<file path="config.mk">
export PLATFORM = asap7
export DESIGN_NAME = counter_scoreboard
export DESIGN_NICKNAME = d
export VERILOG_FILES = /design/src/rtl/counter_scoreboard.sv
export SDC_FILE = /design/constraint.sdc
export NUM_CORES = 1
export LEC_CHECK = 0
export BUFFER_PORTS_ARGS = -buffer_cell BUFx4_ASAP7_75t_R
export CORE_MARGIN = 1.2
export CORE_UTILIZATION = 45
export CORNER = WC
export CTS_BUF_LIST = BUFx2_ASAP7_75t_R
export CTS_CLUSTER_DIAMETER = 25
export CTS_CLUSTER_SIZE = 8
export DETAILED_ROUTE_END_ITERATION = 12
export PLACE_DENSITY = 0.69
export SKIP_LAST_GASP = 1
export SYNTH_ARGS = -nofsm -noshare
export SYNTH_HDL_FRONTEND = slang
export SYNTH_SLANG_ARGS = --single-unit
</file>
<file path="constraint.sdc">
# times in ps, capacitances in fF
create_clock -name clk -period 670 [get_ports clk]
set_input_delay 134 -clock clk [delete_from_list [all_inputs] [get_ports clk]]
set_output_delay 134 -clock clk [all_outputs]
set_load 2 [all_outputs]
</file>
<file path="src/rtl/counter_scoreboard.sv">
// Reference model of the 4-bit multi-mode counter plus an output checker.
// Predicts Q/rco/load and accumulates saturating compare and mismatch counts.
module counter_scoreboard #(
    parameter int WIDTH = 4,
    parameter int CNT_W = 16
) (
    input  logic             clk,
    input  logic             reset,
    input  logic             enable_,
    input  logic [1:0]       mode_sb4,
    input  logic [WIDTH-1:0] D_sb4,
    input  logic             check_en,
    input  logic [WIDTH-1:0] Q_dut,
    input  logic             rco_dut,
    input  logic             load_dut,
    output logic [WIDTH-1:0] Q_sb,
    output logic             rco_sb,
    output logic             load_sb,
    output logic             mismatch,
    output logic [CNT_W-1:0] err_count,
    output logic [CNT_W-1:0] cmp_count
);

    typedef enum logic [1:0] {
        MODE_UP3   = 2'b00,
        MODE_DOWN1 = 2'b01,
        MODE_UP1   = 2'b10,
        MODE_LOAD  = 2'b11
    } mode_e;

    mode_e            mode;
    logic [WIDTH:0]   sum3;
    logic [WIDTH-1:0] q_next;
    logic             rco_next;
    logic             load_next;
    logic             cmp_fail;

    assign mode = mode_e'(mode_sb4);
    // Carry out of the widened add is the +3 wrap indication.
    assign sum3 = {1'b0, Q_sb} + (WIDTH + 1)'(3);

    always_comb begin
        q_next    = Q_sb;
        rco_next  = 1'b0;
        load_next = 1'b0;
        if (enable_) begin
            case (mode)
                MODE_UP3: begin
                    q_next   = sum3[WIDTH-1:0];
                    rco_next = sum3[WIDTH];
                end
                MODE_DOWN1: begin
                    q_next   = Q_sb - WIDTH'(1);
                    rco_next = (Q_sb == '0);
                end
                MODE_UP1: begin
                    q_next   = Q_sb + WIDTH'(1);
                    rco_next = (Q_sb == '1);
                end
                MODE_LOAD: begin
                    q_next    = D_sb4;
                    load_next = 1'b1;
                end
                default: begin
                    q_next = Q_sb;
                end
            endcase
        end
    end

    always_ff @(posedge clk or negedge reset) begin
        if (!reset) begin
            Q_sb    <= '0;
            rco_sb  <= 1'b0;
            load_sb <= 1'b0;
        end else begin
            Q_sb    <= q_next;
            rco_sb  <= rco_next;
            load_sb <= load_next;
        end
    end

    // Case inequality so an X/Z on the counter side is reported as a failure.
    assign cmp_fail = ({Q_dut, rco_dut, load_dut} !== {Q_sb, rco_sb, load_sb});

    always_ff @(posedge clk or negedge reset) begin
        if (!reset) begin
            mismatch  <= 1'b0;
            err_count <= '0;
            cmp_count <= '0;
        end else if (check_en) begin
            mismatch <= cmp_fail;
            if (cmp_count != '1) begin
                cmp_count <= cmp_count + CNT_W'(1);
            end
            if (cmp_fail && (err_count != '1)) begin
                err_count <= err_count + CNT_W'(1);
            end
        end else begin
            mismatch <= 1'b0;
        end
    end

endmodule

</file>
==> results of run 1 <==
-- cell usage in the layout (no fill, tap or decap), types with 3 or more instances in the layout --
cell type	synthesis	layout
TIEHIx1	1	39
BUFx2	7	7
AND2x2	10	10
DFFASRHQNx1	39	39
XNOR2x2	25	25
OR2x2	6	6
XOR2x2	6	6
BUFx4	0	54
OR4x1	14	14
OR3x1	24	24
INVx1	46	46
OAI21x1	5	5
NOR2x1	4	4
AND3x1	3	3
AO21x1	9	9
OR5x1	4	4
NAND2x1	5	5
AND4x1	3	3
-- cells by family (layout without fill, tap and decap cells) --
group	Yosys count	in the layout	synth area share (%)
buf+inv	55	108	8.06
compound gates	25	25	8.20
fa+ha+maj	2	2	1.00
flops	39	39	44.2
simple gates	79	79	22.5
other cells	1	39	0.131
xor+xnor	33	33	15.9
-- metal layers --
| layer | vias to the layer above | share of wire (%) |
|---|---|---|
| M1 | 901 | - |
| M2 | 1252 | 37 |
| M3 | 155 | 49 |
| M4 | 35 | 8.6 |
| M5 | 0 | 5.1 |
| M6 | 0 | 0 |
| M7 | - | 0 |
-- worst max-delay path: cells and delay by family (launching register included) --
family / cells / cell delay [ps]
flip-flops: 1 / 157
XOR/XNOR: 2 / 109
AND/OR/NAND/NOR: 2 / 104
AO/OA/AOI/OAI: 1 / 103
-- worst paths after layout --
| check | from | end | slack (ps) | cells past startpoint |
|---|---|---|---|---|
| max in group asynchronous | reset | cmp_count[2] | 552 | 1 |
| hold / removal | reset | err_count[9] | 70 | 1 |
| setup / recovery | Q_sb[1] | err_count[1] | 172 | 5 |
| hold reg to reg | err_count[15] | err_count[15] | 88 | 1 |
| setup reg to reg | Q_sb[1] | err_count[1] | 172 | 5 |
| min in group clk | err_count[15] | err_count[15] | 88 | 1 |
-- synthesized netlist by cell type (4+ instances only) --
cell type | number | area, sq um
OR3x1 | 24 | 2.10
AO21x1 | 9 | 0.787
NAND2x1 | 5 | 0.437
DFFASRHQNx1 | 39 | 14.8
OR4x1 | 14 | 1.43
OR5x1 | 4 | 0.467
NOR2x1 | 4 | 0.350
XNOR2x2 | 25 | 4.01
AND2x2 | 10 | 0.875
BUFx2 | 7 | 0.510
OAI21x1 | 5 | 0.583
INVx1 | 46 | 2.01
XOR2x2 | 6 | 0.962
OR2x2 | 6 | 0.525
-- report_power, final --
part / total (mW) / switching, mW / internal (mW) / leakage, nW
sequential: 0.0962 / 0.0214 / 0.0746 / 97.7
combinational: 0.112 / 0.0453 / 0.0668 / 275
clock: 0.0253 / 0.0168 / 0.00854 / 7.31
total: 0.234 / 0.0836 / 0.150 / 380
-- per-stage QoR --
stage | utilization [%] | worst slack [ps] | area (sq um) | hold WS [ps]
floorplan | - | 185 | 35.1 | 85.4
global placement | 58.5 | 130 | 41.7 | 89.4
detailed placement | 58.5 | 122 | 41.7 | 90.5
CTS | 59.2 | 168 | 42.3 | 71.8
global route | 59.2 | 153 | 42.3 | 70.8
finish | 59.2 | 172 | 42.3 | 69.8
-- sequential cells by signal, summed over array words and instances, names as in the netlist --
register and count:
err_count 16, mismatch 1, rco_sb 1, load_sb 1, Q_sb 4, cmp_count 16
-- area by class of cell --
class,count,share of cell area (%)
multi-input combinational,139,37.6
sequential,39,34.9
timing repair buffer,54,13.0
inverter,46,4.76
tap,62,4.27
tie,39,4.03
clock buffer,7,1.21
clock inverter,1,0.138
==> run summary, run 1 <==
VDD IR max -> 0.00132 V
# DRC -> 0
Critical Path RT -> 724 ps
Antenna violation net count after detailed routing -> 0
Crit path kind -> reg -> reg
M4 Track Usage GR -> 2.16%
Max-slew violations -> 0
Hold Fails Final Rpt -> 0
Fraction of layout cells with a size suffix above 1 -> 36.3%
Sequential area share after synthesis -> 44.2%
First-pass GRT wire length -> 992 microns
Part of the cycle the worst path needs -> 74.4%
CTS Hold Bufs -> 0
Number of I/O pins -> 55
Vias per inst -> 6.05
DP HPWL -> 468 microns
Pwr/cell area -> 5530 nW/um^2
Site row count -> 31
Clock skew -> 8.03 ps
GR Util M2 -> 13.0%
Cts repair resizes -> 0
Largest net degree at the start of global routing -> 40
Leakage power -> 380 nW
CP Launch Type -> flop
Rel. slew slack -> 39.5%
#FFs+latches synth -> 39
Core area -> 71.4 sq um
M2 WL -> 214 microns
Final net count -> 341
Number of port buffers -> 54
Clock Pin Slew Worst Setup and Hold Paths -> 56 ps
WL M4 -> 50 microns
Tmin final -> 498 ps
Synth cell types -> 33
Status -> finished, final reports clean
Avg WL per Cell -> 1.51 microns
Unrepaired setup endpoints after global routing -> false
Worst-Margin Slew -> 194 ps
Clock Latency Late Sink -> 79 ps
Final setup TNS -> 0 ps
Critical path's slowest cell -> DFFASRHQNx1
Critical path, cell by cell -> XOR2x2 > AND4x1 > AO21x1 > OR3x1 > XNOR2x2
Total track usage -> 6.17%
CTS tree -> built
Die width -> 11.0 microns
Cell Count Post-Placement -> 379
Arr. time, crit path -> 552 ps
Grt ovf -> 0
Synth async-reset ratio -> 100%
Clk sinks -> 39
CP peak stage delay -> 157 ps
Cells after Synth -> 234
Max-cap violations -> 0
Total number of vias -> 2343
Die Y -> 11.0 microns
Crit path max fanout -> 17
H-tree depth -> 2
Die footprint -> 121 sq um
M3 GRT Util -> 12.4%
Post-CTS Setup Inserts -> 0
Syn. warnings -> 1
Fillers -> 401
Total inserted antenna cells -> 0
Fin cells -> 387
Ys flop type -> DFFASRHQNx1
Pwr Total -> 0.234 mW
GPL Wtd Cong -> 0.546
Num CTS Buffers -> 5
CTS root buf -> BUFx2
Vias in the first global route -> 2292
Detailed Route Iter0 Violations -> 74
Mean Syn Cell Area -> 0.143 sq um
Area of the multi-input gates -> 15.9 sq um
First drt pass iteration count -> 3
Initial core utilization -> 46.8%
DR WL M3 -> 287 microns
Hold Crit Class -> in -> async
Clock Tree Buf Depth -> 2
Max Fclk -> 2010 MHz
Sequential Area -> 14.8 sq um
Synthesized cell area -> 33.4 sq um
Critical Path Sink Type -> flop
Final wirelength -> 583 microns
Final setup violation count -> 0
Area grow syn2layout -> 26.5%
Busiest grt layer -> M2
Note: power is estimated with default switching activity, not from simulation.
==> inputs of run 2 (changes only) <==
--- a/config.mk
+++ b/config.mk
@@ -13,7 +13,7 @@
 export CTS_CLUSTER_DIAMETER = 25
 export CTS_CLUSTER_SIZE = 8
 export DETAILED_ROUTE_END_ITERATION = 12
-export PLACE_DENSITY = 0.69
+export PLACE_DENSITY = 0.71
 export SKIP_LAST_GASP = 1
 export SYNTH_ARGS = -nofsm -noshare
 export SYNTH_HDL_FRONTEND = slang
==> constraint.sdc (replaced) <==
# times in ps, capacitances in fF
create_clock -name clk -period 400 [get_ports clk]
set_input_delay 80 -clock clk [delete_from_list [all_inputs] [get_ports clk]]
set_output_delay 80 -clock clk [all_outputs]
set_load 2 [all_outputs]
==> run 2 against run 1 <==
- the run now ends with negative setup slack unresolved
- via count grew 8.9%
- wire length up 13%
- count of clock-buffer cells in the layout unchanged
- hold slack worse by 51 ps
- highest routed layer unchanged
==> run summary, run 2 (synthesis results as in run 1) <==
Status -> finished with violations (was finished, final reports clean)
Leading cell type in the layout, fill and taps excluded -> BUFx2 (was BUFx4)
Max-slew violations -> 0 (unchanged)
Vias in the first global route -> 2543 (was 2292)
Critical path, cell by cell -> INVx2 > FAx1 > XNOR2x2 > OR2x2 > OA211x2 > OA21x2 > OA22x2 (was XOR2x2 > AND4x1 > AO21x1 > OR3x1 > XNOR2x2)
Max Fclk -> 2420 MHz (was 2010 MHz)
Avg WL per Cell -> 1.49 microns (was 1.51 microns)
Critical Path RT -> 476 ps (was 724 ps)
Critical path's slowest cell -> DFFASRHQNx1 (unchanged)
Die width -> 11.0 microns (unchanged)
Top Metal Used -> M5 (unchanged)
Area grow syn2layout -> 40.2% (was 26.5%)
CP bufs+invs -> 1 (was 0)
CP peak stage delay -> 111 ps (was 157 ps)
Initial core utilization -> 46.8% (unchanged)
Sequential fraction of design power -> 32.3% (was 41.1%)
Clk sinks -> 39 (unchanged)
M2 WL -> 232 microns (was 214 microns)
H-tree depth -> 2 (unchanged)
Hold Fails Final Rpt -> 0 (unchanged)
Top Family by Delay on Critical Path -> compound AO/OA/AOI/OAI gates (was flip-flops)
Comb power frac -> 58.0% (was 48.0%)
Total number of vias -> 2551 (was 2343)
Number of I/O pins -> 55 (unchanged)
First-pass GRT wire length -> 1120 microns (was 992 microns)
CP Launch Type -> flop (unchanged)
Most frequent cells in the layout -> BUFx2 (54), BUFx4 (53), INVx1 (41) (was BUFx4 (54), INVx1 (46), DFFASRHQNx1 (39), TIEHIx1 (39), XNOR2x2 (25))
Power Internal -> 0.284 mW (was 0.150 mW)
Number of port buffers -> 54 (unchanged)
Final net count -> 397 (was 341)
First drt pass iteration count -> 4 (was 3)
GPL Wtd Cong -> 0.558 (was 0.546)
Num CTS Buffers -> 5 (unchanged)
Total inserted antenna cells -> 0 (unchanged)
Unrepaired setup endpoints after global routing -> true (was false)
Crit path max fanout -> 3 (was 17)
Fillers -> 404 (was 401)
Grt ovf -> 0 (unchanged)
Fraction of layout cells with a size suffix above 1 -> 47.5% (was 36.3%)
Regs by FF count -> cmp_count (16), err_count (16), Q_sb (4) (unchanged)
Max-cap violations -> 0 (unchanged)
Hold Crit Class -> in -> async (unchanged)
CTS Hold Bufs -> 0 (unchanged)
# DRC -> 0 (unchanged)
VDD IR max -> 0.00233 V (was 0.00132 V)
Pwr Total -> 0.436 mW (was 0.234 mW)
Vias per inst -> 5.76 (was 6.05)
Die footprint -> 121 sq um (unchanged)
DP HPWL -> 516 microns (was 468 microns)
CTS root buf -> BUFx2 (unchanged)
DR WL M3 -> 353 microns (was 287 microns)
Clock Latency Late Sink -> 80 ps (was 79 ps)
CP Launch Point -> Q_sb[1] (unchanged)
Switching power -> 0.151 mW (was 0.0836 mW)
Rel. slew slack -> 54.8% (was 39.5%)
Arr. time, crit path -> 489 ps (was 552 ps)
Leakage power -> 457 nW (was 380 nW)
Hold WS -> 18.4 ps (was 69.8 ps)
Clk network pwr share -> 9.7% (was 10.8%)
Clock skew -> 9.22 ps (was 8.03 ps)
Switching Share -> 34.7% (was 35.7%)
Site row count -> 31 (unchanged)
Part of the cycle the worst path needs -> 103% (was 74.4%)
Pwr/cell area -> 9300 nW/um^2 (was 5530 nW/um^2)
WL M4 -> 48 microns (was 50 microns)
Setup ws final -> -13.1 ps (was 172 ps)
Violated checks -> negative setup slack
Total track usage -> 6.87% (was 6.17%)
CTS tree -> built (unchanged)
Util after Layout -> 65.7% (was 59.2%)
Tmin final -> 413 ps (was 498 ps)
Final setup violation count -> 10 (was 0)
Largest net degree at the start of global routing -> 40 (unchanged)
Worst-Margin Slew -> 145 ps (was 194 ps)
Final wirelength -> 658 microns (was 583 microns)
Core area -> 71.4 sq um (unchanged)
Detailed Route Iter0 Violations -> 49 (was 74)
Reg-to-Reg Start -> Q_sb[1] (unchanged)
Antenna violation net count after detailed routing -> 0 (unchanged)
Crit path kind -> reg -> reg (unchanged)
Clock Pin Slew Worst Setup and Hold Paths -> 52 ps (was 56 ps)
Pre-CTS setup slack -> -38.0 ps (was 122 ps)
Die Y -> 11.0 microns (unchanged)
Clock Tree Buf Depth -> 2 (unchanged)
Critical Path Sink Type -> flop (unchanged)
run 2: cell types whose count changed in the layout (fill, tap and decap cells not counted), sizes merged:
cell	previous run	this run
BUF	61	117
run 2: final cells by class:
type	instances	area (sq um)	share of cell area, %
multi-input combinational	139	16.0	34.0
sequential	39	14.8	31.5
timing repair buffer	110	10.0	21.3
inverter	46	2.08	4.45
tap	62	1.81	3.85
tie	39	1.71	3.64
clock buffer	7	0.510	1.09
clock inverter	1	0.0583	0.124
run 2: power groups by stage:
| stage | registers, mW | clock network (mW) | logic (mW) |
|---|---|---|---|
| finish | 0.141 | 0.0423 | 0.253 |
| global route | 0.143 | 0.0456 | 0.266 |
| CTS | 0.141 | 0.0432 | 0.248 |
| detailed placement | 0.145 | 0 | 0.241 |
| global placement | 0.144 | 0 | 0.239 |
| floorplan | 0.152 | 0 | 0.135 |
run 2: repair_timing:
action                     in CTS  in global routing
setup endpoints to repair      12                 29
setup buffers                   4                  6
gates cloned                    2                  0
pin swaps                      11                 15
gates resized for setup         2                 13
run 2: per-layer routing:
metal	vias up	GRT usage (%)
M1	1012	-
M2	1383	13.9
M3	119	15.1
M4	37	2.06
M5	0	2.13
M6	0	0
M7	-	0
run 2: path summary, 6_finish.rpt:
kind	depth (start not counted)	slack (ps)	to
max	7	-13	Q_sb[2]
min	1	18	err_count[9]
max reg2reg	7	-13	Q_sb[2]
min reg2reg	1	88	err_count[15]
max in group asynchronous	1	333	Q_sb[1]
min in group clk	2	41	rco_sb
run 2: stage by stage:
step | TNS [ps] | instance area (sq um) | cells
floorplan | -407 | 35.1 | 272
global placement | -89.6 | 45.2 | 424
detailed placement | -92.4 | 45.2 | 424
CTS | -250 | 46.2 | 438
global route | -186 | 46.9 | 443
finish | -57.7 | 46.9 | 443
==> inputs of run 3 (changes only) <==
--- a/config.mk
+++ b/config.mk
@@ -14,6 +14,7 @@
 export CTS_CLUSTER_SIZE = 8
 export DETAILED_ROUTE_END_ITERATION = 12
 export PLACE_DENSITY = 0.71
+export REMOVE_ABC_BUFFERS = 1
 export SKIP_LAST_GASP = 1
 export SYNTH_ARGS = -nofsm -noshare
 export SYNTH_HDL_FRONTEND = slang
==> run 3 against run 2 <==
- the flow still finishes with violations (negative setup slack)
- register-to-register slack about the same
- wire length is 0.91% higher
- combinational power shrank 3%
- largest cell class unchanged
- sequential cell count unchanged
- via count grew 1.4%
- first-iteration DRC count down 27%
- global-route usage shrank 0.21 points
- sequential share of layout area rose by 0.21 points
- power decreased by 1.7%
- final cell count is 0.68% lower
==> run summary, run 3 (synthesis results as in run 1) <==
Status -> finished with violations (unchanged)
Violated checks -> negative setup slack (unchanged)
FF-to-FF path depth -> 5 (was 7)
Hold WS -> 14.3 ps (was 18.4 ps)
GPL Wtd Cong -> 0.540 (was 0.558)
Crit path max fanout -> 4 (was 3)
H-tree depth -> 2 (unchanged)
CP Launch Point -> cmp_count[7] (was Q_sb[1])
Clk sinks -> 39 (unchanged)
Max Fclk -> 2430 MHz (was 2420 MHz)
M2 WL -> 239 microns (was 232 microns)
Vias in the first global route -> 2434 (was 2543)
Final setup violation count -> 11 (was 10)
Clock Tree Buf Depth -> 2 (unchanged)
Crit path kind -> reg -> reg (unchanged)
Setup ws final -> -12.2 ps (was -13.1 ps)
Total track usage -> 6.66% (was 6.87%)
Pwr/cell area -> 9200 nW/um^2 (was 9300 nW/um^2)
Avg WL per Cell -> 1.51 microns (was 1.49 microns)
Regs by FF count -> cmp_count (16), err_count (16), Q_sb (4) (unchanged)
Area grow syn2layout -> 39.3% (was 40.2%)
Busiest grt layer -> M2 (was M3)
Worst-Margin Slew -> 140 ps (was 145 ps)
DR WL M3 -> 327 microns (was 353 microns)
CTS Hold Bufs -> 0 (unchanged)
Final wirelength -> 664 microns (was 658 microns)
Most frequent cells in the layout -> BUFx4 (54), BUFx2 (50), INVx1 (42) (was BUFx2 (54), BUFx4 (53), INVx1 (41))
Max-cap violations -> 0 (unchanged)
Leakage power -> 454 nW (was 457 nW)
Die Y -> 11.0 microns (unchanged)
Detailed Route Iter0 Violations -> 36 (was 49)
Leading cell type in the layout, fill and taps excluded -> BUFx4 (was BUFx2)
M3 GRT Util -> 13.2% (was 15.1%)
Site row count -> 31 (unchanged)
# DRC -> 0 (unchanged)
Clock Pin Slew Worst Setup and Hold Paths -> 60 ps (was 52 ps)
Arr. time, crit path -> 463 ps (was 489 ps)
Die footprint -> 121 sq um (unchanged)
Total number of vias -> 2587 (was 2551)
Hold Fails Final Rpt -> 0 (unchanged)
Core area -> 71.4 sq um (unchanged)
Critical path's slowest cell -> DFFASRHQNx1 (unchanged)
DP HPWL -> 508 microns (was 516 microns)
Grt ovf -> 0 (unchanged)
VDD IR max -> 0.00227 V (was 0.00233 V)
Clock skew -> 10.9 ps (was 9.22 ps)
Critical Path Sink Type -> flop (unchanged)
M4 Track Usage GR -> 2.06% (unchanged)
Reg2reg end -> cmp_count[11] (was Q_sb[2])
Largest net degree at the start of global routing -> 40 (unchanged)
Final setup TNS -> -61.5 ps (was -57.7 ps)
CP bufs+invs -> 0 (was 1)
Number of port buffers -> 54 (unchanged)
First-pass GRT wire length -> 1080 microns (was 1120 microns)
Top Family by Delay on Critical Path -> simple AND/OR/NAND/NOR gates (was compound AO/OA/AOI/OAI gates)
CTS root buf -> BUFx2 (unchanged)
Util after Layout -> 65.3% (was 65.7%)
Total inserted antenna cells -> 0 (unchanged)
Antenna violation net count after detailed routing -> 0 (unchanged)
Max-slew violations -> 0 (unchanged)
First drt pass iteration count -> 4 (unchanged)
Reg-to-Reg Start -> cmp_count[7] (was Q_sb[1])
CP Launch Type -> flop (unchanged)
WL M4 -> 69 microns (was 48 microns)
Fillers -> 387 (was 404)
Unrepaired setup endpoints after global routing -> true (unchanged)
Tmin final -> 412 ps (was 413 ps)
Num CTS Buffers -> 5 (unchanged)
Initial core utilization -> 46.8% (unchanged)
Die width -> 11.0 microns (unchanged)
Final net count -> 394 (was 397)
Critical Path RT -> 451 ps (was 476 ps)
CTS tree -> built (unchanged)
Part of the cycle the worst path needs -> 103% (about the same)
R2R setup slack -> -12 ps (was -13 ps)
Fraction of layout cells with a size suffix above 1 -> 46.8% (was 47.5%)
Vias per inst -> 5.88 (was 5.76)
Rel. slew slack -> 56.2% (was 54.8%)
GR Util M2 -> 14.9% (was 13.9%)
CP peak stage delay -> 102 ps (was 111 ps)
Hold Crit Class -> in -> async (unchanged)
Clock Latency Late Sink -> 81 ps (was 80 ps)
Number of I/O pins -> 55 (unchanged)
Critical path, cell by cell -> OR5x1 > OR2x2 > OR3x2 > OR3x1 > XNOR2x2 (was INVx2 > FAx1 > XNOR2x2 > OR2x2 > OA211x2 > OA21x2 > OA22x2)
Pwr Total -> 0.429 mW (was 0.436 mW)
run 3: changes by cell type in the layout (fill, tap and decap cells not counted), sizes merged:
cell / previous run / this run
BUF: 117 / 112
INV: 47 / 49
run 3: area by class of cell:
class                           instances  area (sq um)  area share [%]
Inverter                               46          2.07            4.44
Sequential cell                        39          14.8            31.7
Tie cell                               39          1.71            3.66
Clock inverter                          3         0.190           0.407
Multi-Input combinational cell        139          16.0            34.2
Timing Repair Buffer                  107          9.72            20.9
Clock buffer                            5         0.365           0.782
Tap cell                               62          1.81            3.88
run 3: worst reg2reg max path, stage delays in order, from the launching register on:
cell and delay, ps:
DFFASRHQNx1 102, OR5x1 82, OR2x2 42, OR3x2 60, OR3x1 52, XNOR2x2 46
run 3: stage by stage:
| step | setup slack, ps | std cells | cell area (sq um) |
|---|---|---|---|
| 3_5_place_dp | -37.4 | 422 | 45.0 |
| 3_3_place_gp | -32.5 | 422 | 45.0 |
| 5_1_grt | -20.5 | 440 | 46.6 |
| 2_1_floorplan | -78.5 | 263 | 34.4 |
| 4_1_cts | -12.2 | 436 | 46.1 |
| 6_report | -12.2 | 440 | 46.6 |
run 3: worst max-delay path by stage:
stage | endpoint | cells past startpoint
detailed placement | Q_sb[2] | 9
floorplan | Q_sb[2] | 7
CTS | cmp_count[11] | 5
global placement | Q_sb[2] | 9
finish | cmp_count[11] | 5
global route | Q_sb[2] | 7
run 3: power breakdown:
part	internal [mW]	leakage, nW	switching, mW	total (mW)
Combinational	0.139	349	0.106	0.246
Sequential	0.125	97.7	0.0161	0.141
Clock	0.0120	7.19	0.0298	0.0418
run 3: repair_timing:
action	in CTS	in global routing
cloned	1	2
setup buffers	5	2
resized for setup	3	12
pin swaps	13	8
endpoints found under the setup margin	10	26
run 3: metal layers:
layer / share of wire, % / vias to the layer above
M7: 0 / -
M6: 0 / 0
M5: 4.2 / 0
M3: 49 / 166
M4: 10 / 33
M1: - / 1005
M2: 36 / 1383
